<file path="src/rtl/lsu_pkg.sv">
// Shared encodings for the load/store unit: RV32 width codes, FSM states
// and the access legality check.
package lsu_pkg;

    localparam logic [2:0] F3_B  = 3'b000;
    localparam logic [2:0] F3_H  = 3'b001;
    localparam logic [2:0] F3_W  = 3'b010;
    localparam logic [2:0] F3_BU = 3'b100;
    localparam logic [2:0] F3_HU = 3'b101;

    typedef enum logic [1:0] {
        S_IDLE = 2'd0,
        S_REQ  = 2'd1,
        S_RESP = 2'd2
    } state_t;

    // True when the access must complete as a fault without touching memory.
    function automatic logic access_fault(input logic       load,
                                          input logic       store,
                                          input logic [2:0] funct3,
                                          input logic [1:0] addr_lo);
        logic legal;
        legal = (funct3 == F3_B) || (funct3 == F3_H) || (funct3 == F3_W) ||
                (funct3 == F3_BU) || (funct3 == F3_HU);
        return (load && store) || !legal || (store && funct3[2]) ||
               ((funct3[1:0] == 2'b01) && addr_lo[0]) ||
               ((funct3 == F3_W) && (addr_lo != 2'b00));
    endfunction

endpackage

</file>
<file path="src/rtl/lsu_align.sv">
// Combinational lane steering: store byte enables and data replication,
// plus load lane extraction with sign or zero extension.
module lsu_align
    import lsu_pkg::*;
(
    input  logic [1:0]  req_size_i,
    input  logic [1:0]  req_addr_lo_i,
    input  logic [31:0] req_wdata_i,
    output logic [3:0]  req_ben_o,
    output logic [31:0] req_wdata_o,
    input  logic [2:0]  resp_funct3_i,
    input  logic [1:0]  resp_addr_lo_i,
    input  logic [31:0] resp_rdata_i,
    output logic [31:0] resp_rdata_o
);

    logic [7:0]  lane_b;
    logic [15:0] lane_h;

    // NOTE: every output of an always_comb gets a default first so no path leaves it unassigned (no latch).
    always_comb begin
        req_ben_o   = 4'b1111;
        req_wdata_o = req_wdata_i;
        case (req_size_i)
            2'b00: begin
                req_ben_o   = 4'b0001 << req_addr_lo_i;
                req_wdata_o = {4{req_wdata_i[7:0]}};
            end
            2'b01: begin
                req_ben_o   = 4'b0011 << {req_addr_lo_i[1], 1'b0};
                req_wdata_o = {2{req_wdata_i[15:0]}};
            end
            default: ;
        endcase
    end

    always_comb begin
        lane_b = resp_rdata_i[7:0];
        case (resp_addr_lo_i)
            2'd1:    lane_b = resp_rdata_i[15:8];
            2'd2:    lane_b = resp_rdata_i[23:16];
            2'd3:    lane_b = resp_rdata_i[31:24];
            default: ;
        endcase
        lane_h = resp_addr_lo_i[1] ? resp_rdata_i[31:16] : resp_rdata_i[15:0];
        case (resp_funct3_i)
            F3_B:    resp_rdata_o = {{24{lane_b[7]}}, lane_b};
            F3_H:    resp_rdata_o = {{16{lane_h[15]}}, lane_h};
            F3_BU:   resp_rdata_o = {24'b0, lane_b};
            F3_HU:   resp_rdata_o = {16'b0, lane_h};
            default: resp_rdata_o = resp_rdata_i;
        endcase
    end

endmodule

</file>
<file path="src/rtl/mem_lsu.sv">
// Load/store unit in front of main_mem's data port: accepts one access from
// execute, issues a word request, waits for ready and returns extended data.
module mem_lsu
    import lsu_pkg::*;
#(
    parameter int AW = 14
) (
    input  logic          i_clk,
    input  logic          i_rst_n,
    input  logic          i_valid,
    input  logic          i_load,
    input  logic          i_store,
    input  logic [2:0]    i_funct3,
    input  logic [31:0]   i_addr,
    input  logic [31:0]   i_wdata,
    output logic          o_busy,
    output logic          o_done,
    output logic          o_fault,
    output logic [31:0]   o_rdata,
    output logic          o_dm_ren,
    output logic          o_dm_wen,
    output logic [3:0]    o_dm_ben,
    output logic [AW-1:0] o_dm_addr,
    output logic [31:0]   o_dm_wdata,
    input  logic [31:0]   i_dm_rdata,
    input  logic          i_dm_ready
);

    state_t        state_q, state_d;
    logic          ren_q, ren_d, wen_q, wen_d;
    logic [3:0]    ben_q, ben_d;
    logic [AW-1:0] addr_q, addr_d;
    logic [31:0]   wdata_q, wdata_d;
    logic [2:0]    f3_q, f3_d;
    logic [1:0]    lo_q, lo_d;
    logic          done_q, done_d, fault_q, fault_d;
    logic [31:0]   rdata_q, rdata_d;

    logic [3:0]    req_ben;
    logic [31:0]   req_wdata, load_data;
    logic          unused_addr_hi;

    assign unused_addr_hi = ^i_addr[31:AW+2];

    lsu_align u_align (
        .req_size_i     (i_funct3[1:0]),
        .req_addr_lo_i  (i_addr[1:0]),
        .req_wdata_i    (i_wdata),
        .req_ben_o      (req_ben),
        .req_wdata_o    (req_wdata),
        .resp_funct3_i  (f3_q),
        .resp_addr_lo_i (lo_q),
        .resp_rdata_i   (i_dm_rdata),
        .resp_rdata_o   (load_data)
    );

    always_comb begin
        state_d = state_q;
        ren_d   = ren_q;
        wen_d   = wen_q;
        ben_d   = ben_q;
        addr_d  = addr_q;
        wdata_d = wdata_q;
        f3_d    = f3_q;
        lo_d    = lo_q;
        done_d  = 1'b0;
        fault_d = 1'b0;
        rdata_d = rdata_q;
        case (state_q)
            S_IDLE: begin
                // Both strobes low is a bubble from execute, not an access.
                if (i_valid && (i_load || i_store)) begin
                    if (access_fault(i_load, i_store, i_funct3, i_addr[1:0])) begin
                        done_d  = 1'b1;
                        fault_d = 1'b1;
                        rdata_d = '0;
                    end else begin
                        ren_d   = i_load;
                        wen_d   = i_store;
                        ben_d   = req_ben;
                        addr_d  = i_addr[AW+1:2];
                        wdata_d = req_wdata;
                        f3_d    = i_funct3;
                        lo_d    = i_addr[1:0];
                        state_d = S_REQ;
                    end
                end
            end
            S_REQ: begin
                if (i_dm_ready) begin
                    ren_d = 1'b0;
                    wen_d = 1'b0;
                    if (wen_q) begin
                        done_d  = 1'b1;
                        rdata_d = '0;
                        state_d = S_IDLE;
                    end else begin
                        state_d = S_RESP;
                    end
                end
            end
            S_RESP: begin
                rdata_d = load_data;
                done_d  = 1'b1;
                state_d = S_IDLE;
            end
            default: state_d = S_IDLE;
        endcase
    end

    // NOTE: sequential state uses non-blocking assignments so every register samples pre-edge values.
    always_ff @(posedge i_clk) begin
        // NOTE: data registers are reset too, because every output, not just control, must read 0 after reset.
        if (!i_rst_n) begin
            state_q <= S_IDLE;
            ren_q   <= 1'b0;
            wen_q   <= 1'b0;
            ben_q   <= '0;
            addr_q  <= '0;
            wdata_q <= '0;
            f3_q    <= '0;
            lo_q    <= '0;
            done_q  <= 1'b0;
            fault_q <= 1'b0;
            rdata_q <= '0;
        end else begin
            state_q <= state_d;
            ren_q   <= ren_d;
            wen_q   <= wen_d;
            ben_q   <= ben_d;
            addr_q  <= addr_d;
            wdata_q <= wdata_d;
            f3_q    <= f3_d;
            lo_q    <= lo_d;
            done_q  <= done_d;
            fault_q <= fault_d;
            rdata_q <= rdata_d;
        end
    end

    assign o_busy     = (state_q != S_IDLE);
    assign o_done     = done_q;
    assign o_fault    = fault_q;
    assign o_rdata    = rdata_q;
    assign o_dm_ren   = ren_q;
    assign o_dm_wen   = wen_q;
    assign o_dm_ben   = ben_q;
    assign o_dm_addr  = addr_q;
    assign o_dm_wdata = wdata_q;

endmodule

</file>
<file path="config.mk">
export PLATFORM = asap7
export DESIGN_NAME = mem_lsu
export DESIGN_NICKNAME = d
export VERILOG_FILES = /design/src/rtl/lsu_pkg.sv /design/src/rtl/lsu_align.sv /design/src/rtl/mem_lsu.sv
export SDC_FILE = /design/constraint.sdc
export NUM_CORES = 1
export LEC_CHECK = 0
export BUFFER_PORTS_ARGS = -buffer_cell BUFx2_ASAP7_75t_R
export CAP_MARGIN = 25
export CORE_AREA = 1 1 17.1 9.3
export CORNER = BC
export DETAILED_ROUTE_END_ITERATION = 10
export DIE_AREA = 0 0 18.1 10.3
export GPL_TIMING_DRIVEN = 0
export PLACE_DENSITY = 0.95
export SYNTH_ARGS = -nofsm -noshare
export SYNTH_HDL_FRONTEND = slang
export SYNTH_SLANG_ARGS = --single-unit
export TNS_END_PERCENT = 10
</file>
<file path="constraint.sdc">
# times in ps, capacitances in fF
create_clock -name i_clk -period 360 [get_ports i_clk]
set_input_delay 18 -clock i_clk [delete_from_list [all_inputs] [get_ports i_clk]]
set_output_delay 18 -clock i_clk [all_outputs]
set_load 1 [all_outputs]
</file>
==> run metrics, run 1 <==
status=finished clean; CP max-delay cell=DFFHQNx1; total power=0.000953 W; deepest clock path buffer count=2; M4 WL post-DR=385 um; antenna viol nets, final=0; H-tree depth=3; post-layout util=70.7%; routed length on M2=696 um; clk sinks=93; CTS clk-pin slew, worst paths=24 ps; Slew Limit Fails=0; Max Cap Viol=0; Post-route DRC=0; drt total wl=2.01 mm; CP required=396 ps; M3 routed WL=819 um; Avg WL per Cell=2.29 um; Fill cells=644; largest net degree at the start of global routing=17; crit path DAT=265 ps; Area Growth Syn to Fin=32.1%; setup_tns=0 ps; chip width=18.1 um; die footprint=186 um^2; most frequent cells in the layout=275 x BUFx2, 99 x INVx1, 93 x DFFHQNx1, 76 x NAND2x1, 73 x OA211x2; commonest non-fill, non-tap cell in the layout=BUFx2; Comb pwr share=23.1%; RSZ-0062 raised after global routing=false; Cell Chain, Critical Path=INVx1 -> AND3x1 -> AOI22x1 -> BUFx2 -> OA211x2 -> OAI22x1; root buffer cell=BUFx4; synth unique cells=30; First DRT Iteration DRCs=194; cell-internal power=0.000693 W; CP endpoint kind=register; Netlist Area Pre-Place=69.6 um^2; #FFs+latches synth=93; area leader, netlist=DFFHQNx1; number of global-route vias before repair=6127; Synth warnings=1; crit start category=register; Post-layout nets=919; register area share after synthesis=39.0%; final hold vios=0; Mapped Cells=555; total track usage=12.9%; switching pwr=0.000259 W; critical path type=reg2reg; std cell rows=30; CTS tree=built; fmax=4380 MHz; io pins=192; Clock power frac=33.1%; via/cell ratio=7.28; cts repair resizes=0; GP Congestion=0.622; Least-Margin Pin Slew=53.3 ps; Tcrit/Tclk final=63.4%; Mapped Avg Cell Area=0.125 um^2; Hold Crit Class=in2reg; Die Span Y=10.3 um; CTS buffer count=9; share of cells above drive strength 1=53.4%; Synth Flop Type=DFFHQNx1; Clock Latency Late Sink=50 ps; VDD IR max=3.95 mV; Leak=58.7 nW; Cell Pwr Density=10400 nW/um^2; vias=6398; Synth top area share=39.0%; Post-Syn Nets=660; Max-Slew Margin vs Limit=83.3%; drt first pass iters=4; skew final=3.51 ps; synth top area cells=DFFHQNx1 39%, OA211x2 12%, NAND2x1 9.6%; Async SR Flop Fraction=0%; max incr delay on CP=53 ps; Inserted Diodes=0; post-DP HPWL=1.56 mm; sequential share of power=43.9%; sw frac=27.2%; GR Overflow Total=0; first-pass GRT wire length=3.09 mm; Final Setup Violations=0; core area=130 um^2; Worst Path Max Fanout=10; Buffers on Ports=173; Tmin final=228 ps; Initial Util=53.6%
-- logic make-up after synthesis --
kind of cell,count (synthesis),share of synthesized area (%)
AO/OA/AOI/OAI,185,31.8
buffers and inverters,139,11.7
AND/OR/NAND/NOR,138,17.5
flip-flops,93,39.0
-- area by class of cell --
| class | instances | area (um^2) | share of cell area, % |
|---|---|---|---|
| Multi-Input combinational cell | 323 | 34.3 | 37.3 |
| Sequential cell | 93 | 27.1 | 29.5 |
| Timing Repair Buffer | 248 | 18.1 | 19.7 |
| Inverter | 99 | 4.33 | 4.71 |
| Buffer | 40 | 3.83 | 4.17 |
| Clock buffer | 13 | 2.14 | 2.33 |
| Tap cell | 60 | 1.75 | 1.90 |
| Clock inverter | 3 | 0.335 | 0.365 |
-- what timing repair did --
item / 4_1_cts / 5_1_grt
endpoints found under the setup margin: 0 / 0
hold buffers: 74 / 1
endpoints found under the hold margin: 56 / 1
setup buffers: 0 / 0
-- per-layer routing --
metal | track usage [%] | vias to the layer above | part of all wire (%)
M7 | 0 | - | 0
M6 | 0 | 0 | 0
M5 | 4.60 | 0 | 5.4
M4 | 6.23 | 126 | 19
M3 | 22.0 | 611 | 41
M2 | 31.2 | 3242 | 35
M1 | - | 2419 | -
-- state kept, by name, summed over array words and instances (netlist names) --
name        cells
o_dm_addr      14
o_done          1
o_rdata        32
f3_q            3
o_dm_wdata     32
o_dm_wen        1
lo_q            2
o_dm_ben        4
state_q         2
o_fault         1
o_dm_ren        1
-- cell usage after synthesis, types with 7 or more instances --
cell,number
INVx1,99
DFFHQNx1,93
NAND2x1,76
OA211x2,73
AO21x1,36
AND2x2,29
BUFx2,27
AO32x1,17
OAI22x1,17
AO221x1,16
OR2x2,11
OA21x2,10
OR3x1,7
-- worst paths after layout --
path	from	to	slack, ps	cells after the start
setup / recovery	lo_q[0]$_SDFFE_PN0P_	o_rdata[24]$_SDFFE_PN0P_	132	6
hold / removal	i_wdata[5]	o_dm_wdata[5]$_SDFFE_PN0P_	1	3
setup reg to reg	lo_q[0]$_SDFFE_PN0P_	o_rdata[24]$_SDFFE_PN0P_	132	6
hold reg to reg	o_rdata[20]$_SDFFE_PN0P_	o_rdata[20]$_SDFFE_PN0P_	36	1
-- through the flow --
step	worst slack [ps]	hold WS, ps	cells	area (um^2)
2_1_floorplan	159	20.6	555	69.6
3_3_place_gp	146	35.2	788	84.0
3_5_place_dp	144	35.5	788	84.0
4_1_cts	138	0.0988	878	91.8
5_1_grt	128	0.00906	879	91.9
6_report	132	0.996	879	91.9
-- power by group through the flow --
stage               clock, W  sequential (W)  combinational [W]
floorplan                  0        0.000432           0.000141
global placement           0        0.000433           0.000195
detailed placement         0        0.000434           0.000198
CTS                 0.000315        0.000418           0.000217
global route        0.000324        0.000419           0.000228
finish              0.000315        0.000418           0.000220
-- worst max-delay path: cells and delay by family (launching register included) --
| family | cells | cell delay, ps |
|---|---|---|
| AOI/OAI and AO/OA | 3 | 68 |
| DFF | 1 | 53 |
| buffers and inverters | 2 | 50 |
| and+or+nand+nor | 1 | 40 |
(Power assumes the default switching activity.)
==> inputs of run 2 (changes only) <==
--- a/config.mk
+++ b/config.mk
@@ -7,12 +7,12 @@
 export LEC_CHECK = 0
 export BUFFER_PORTS_ARGS = -buffer_cell BUFx2_ASAP7_75t_R
 export CAP_MARGIN = 25
-export CORE_AREA = 1 1 17.1 9.3
+export CORE_AREA = 1 1 18.4 10
 export CORNER = BC
 export DETAILED_ROUTE_END_ITERATION = 10
-export DIE_AREA = 0 0 18.1 10.3
+export DIE_AREA = 0 0 19.4 11
 export GPL_TIMING_DRIVEN = 0
-export PLACE_DENSITY = 0.95
+export PLACE_DENSITY = 0.88
 export SYNTH_ARGS = -nofsm -noshare
 export SYNTH_HDL_FRONTEND = slang
 export SYNTH_SLANG_ARGS = --single-unit
==> constraint.sdc (replaced) <==
# times in ps, capacitances in fF
create_clock -name i_clk -period 180 [get_ports i_clk]
set_input_delay 9 -clock i_clk [delete_from_list [all_inputs] [get_ports i_clk]]
set_output_delay 9 -clock i_clk [all_outputs]
set_load 1 [all_outputs]
==> run 2 against run 1 <==
The run now ends with negative setup slack unresolved. Via count rose by 7.8%. Global-route usage fell by 1.1 points. Highest routed layer is now M6. Clock skew rose by 0.23 ps. Sequential share of layout area fell by 2.4 points. Core utilization fell by 5.8 points. Die area rose by 14%. Power rose by 99%. Largest power group unchanged.
==> run metrics, run 2 (synthesis results as in run 1) <==
status=finished, violations left; failing checks=negative setup slack; Tcrit/Tclk final=105% (+42 points); io pins=192 (unchanged); Buffers on Ports=173 (unchanged); post-DP HPWL=1.51 mm (-2.9%); crit-path leading delay family=compound AO/OA/AOI/OAI gates; Post-route DRC=0 (unchanged); std cell rows=33 (+10%); GP Congestion=0.585 (-5.9%); First DRT Iteration DRCs=252 (+30%); Area Growth Syn to Fin=44.2%; drt total wl=2.16 mm (+7.4%); share of cells above drive strength 1=59.3% (+5.9 points); first-pass GRT wire length=3.22 mm (+4.4%); vias=6896 (+7.8%); Leak=64.9 nW (+11%); Max-Slew Margin vs Limit=82.0% (-1.3 points); Least-Margin Pin Slew=57.5 ps (+4.13 ps); Final Setup Violations=58 (+58); worst hold slack=1.77 ps (+0.779 ps); largest net degree at the start of global routing=19 (+2); root buffer cell=BUFx4; CTS tree=built; total power=0.00190 W (+99%); Cell Chain, Critical Path=OA211x2 -> AO211x2 -> OA31x2 -> OR2x6 -> BUFx12f -> OAI22x1; critical path type=reg2reg; CP max-delay cell=DFFHQNx2; GR Overflow Total=0 (unchanged); core area=154 um^2 (+19%); final hold vios=0 (unchanged); Initial Util=45.1% (-8.5 points); crit path DAT=227 ps (-38 ps); Die Span Y=11 um (+6.8%); setup_tns=-246 ps (-246 ps); Avg WL per Cell=2.21 um (-3.6%); Clock Latency Late Sink=50 ps (about the same); crit start category=register; VDD IR max=5.53 mV (+40%); total track usage=11.9% (-1.1 points); Tmin final=190 ps (-38.7 ps); CTS clk-pin slew, worst paths=26 ps (+2 ps); max incr delay on CP=48 ps (-5 ps); CP bufs+invs=1 (-1); skew final=3.73 ps (+0.226 ps); CTS buffer count=9 (unchanged); setup ws final=-9.51 ps (-141 ps); fmax=5280 MHz (+20%); clk sinks=93 (unchanged); Fill cells=796 (+24%); Cell Pwr Density=18900 nW/um^2 (+83%); antenna viol nets, final=0 (unchanged); Slew Limit Fails=0 (unchanged); Post-layout nets=1013 (+10%); RSZ-0062 raised after global routing=true; Inserted Diodes=0 (unchanged); via/cell ratio=7.04 (-3.2%); drt first pass iters=5 (+1); chip width=19.4 um (+7.2%); Hold Crit Class=in2reg; number of global-route vias before repair=6478 (+5.7%); most frequent cells in the layout=348 x BUFx2, 98 x INVx1, 90 x DFFHQNx1, 76 x NAND2x1, 73 x OA211x2; commonest non-fill, non-tap cell in the layout=BUFx2; Max Cap Viol=0 (unchanged); H-tree depth=3 (unchanged); CP endpoint kind=register; CP required=217 ps (-179 ps); deepest clock path buffer count=2 (unchanged); Worst Path Max Fanout=5 (-5); post-layout util=65.0% (-5.8 points); die footprint=213 um^2 (+14%)
==> run 2: worst paths after layout <==
kind	startpoint	endpoint	slack, ps	cells after the start
worst min register to register	o_rdata[29]$_SDFFE_PN0P_	o_rdata[29]$_SDFFE_PN0P_	35	1
worst min-delay path	i_dm_rdata[20]	o_rdata[20]$_SDFFE_PN0P_	2	5
worst max register to register	state_q[0]$_SDFFE_PN0P_	o_rdata[29]$_SDFFE_PN0P_	-10	6
worst max-delay path	state_q[0]$_SDFFE_PN0P_	o_rdata[29]$_SDFFE_PN0P_	-10	6
==> run 2: area by class of cell <==
class,instances,area [um^2],area share (%)
clock inverter,6,1.11,1.10
inverter,99,4.34,4.33
sequential,93,27.2,27.1
clock buffer,10,1.36,1.35
multi-input combinational,323,34.7,34.6
timing repair buffer,343,25.5,25.4
tap,66,1.92,1.92
buffer,39,4.20,4.19
==> run 2: worst register-to-register path: cells and delay by family (launching register included) <==
family	cells	stage delay (ps)
AO/OA/AOI/OAI	4	85
buffers and inverters	1	20
flip-flops	1	48
AND/OR/NAND/NOR	1	24
==> run 2: routing by layer <==
layer | track usage [%] | vias to the layer above | wire length (um)
M2 | 29.7 | 3477 | 831
M7 | 0 | - | 0
M3 | 19.7 | 657 | 847
M6 | 0 | 0 | 5
M4 | 5.60 | 153 | 368
M5 | 3.57 | 2 | 105
M1 | - | 2607 | -
==> run 2: timing repair <==
action / CTS / global route
resized for setup: 17 / 14
setup buffers: 6 / 5
cloned: 2 / 1
endpoints found under the hold margin: 90 / 4
pin swaps: 3 / 3
setup endpoints to repair: 60 / 83
hold buffers: 152 / 4
==> run 2: report_power, final <==
group	leakage [nW]	total, W	internal, W	switching [W]
clock	1.72	0.000555	0.000227	0.000327
combinational	47.8	0.000509	0.000290	0.000219
sequential	15.4	0.000836	0.000816	0.0000199
total	64.9	0.00190	0.00133	0.000567
==> run 2: through the flow <==
stage / instance area (um^2) / setup slack (ps) / instances
3_3_place_gp: 84.2 / -32.3 / 794
2_1_floorplan: 69.7 / -16.0 / 555
5_1_grt: 100 / -13.9 / 979
6_report: 100 / -9.51 / 979
3_5_place_dp: 84.2 / -34.2 / 794
4_1_cts: 99.0 / -14.2 / 970
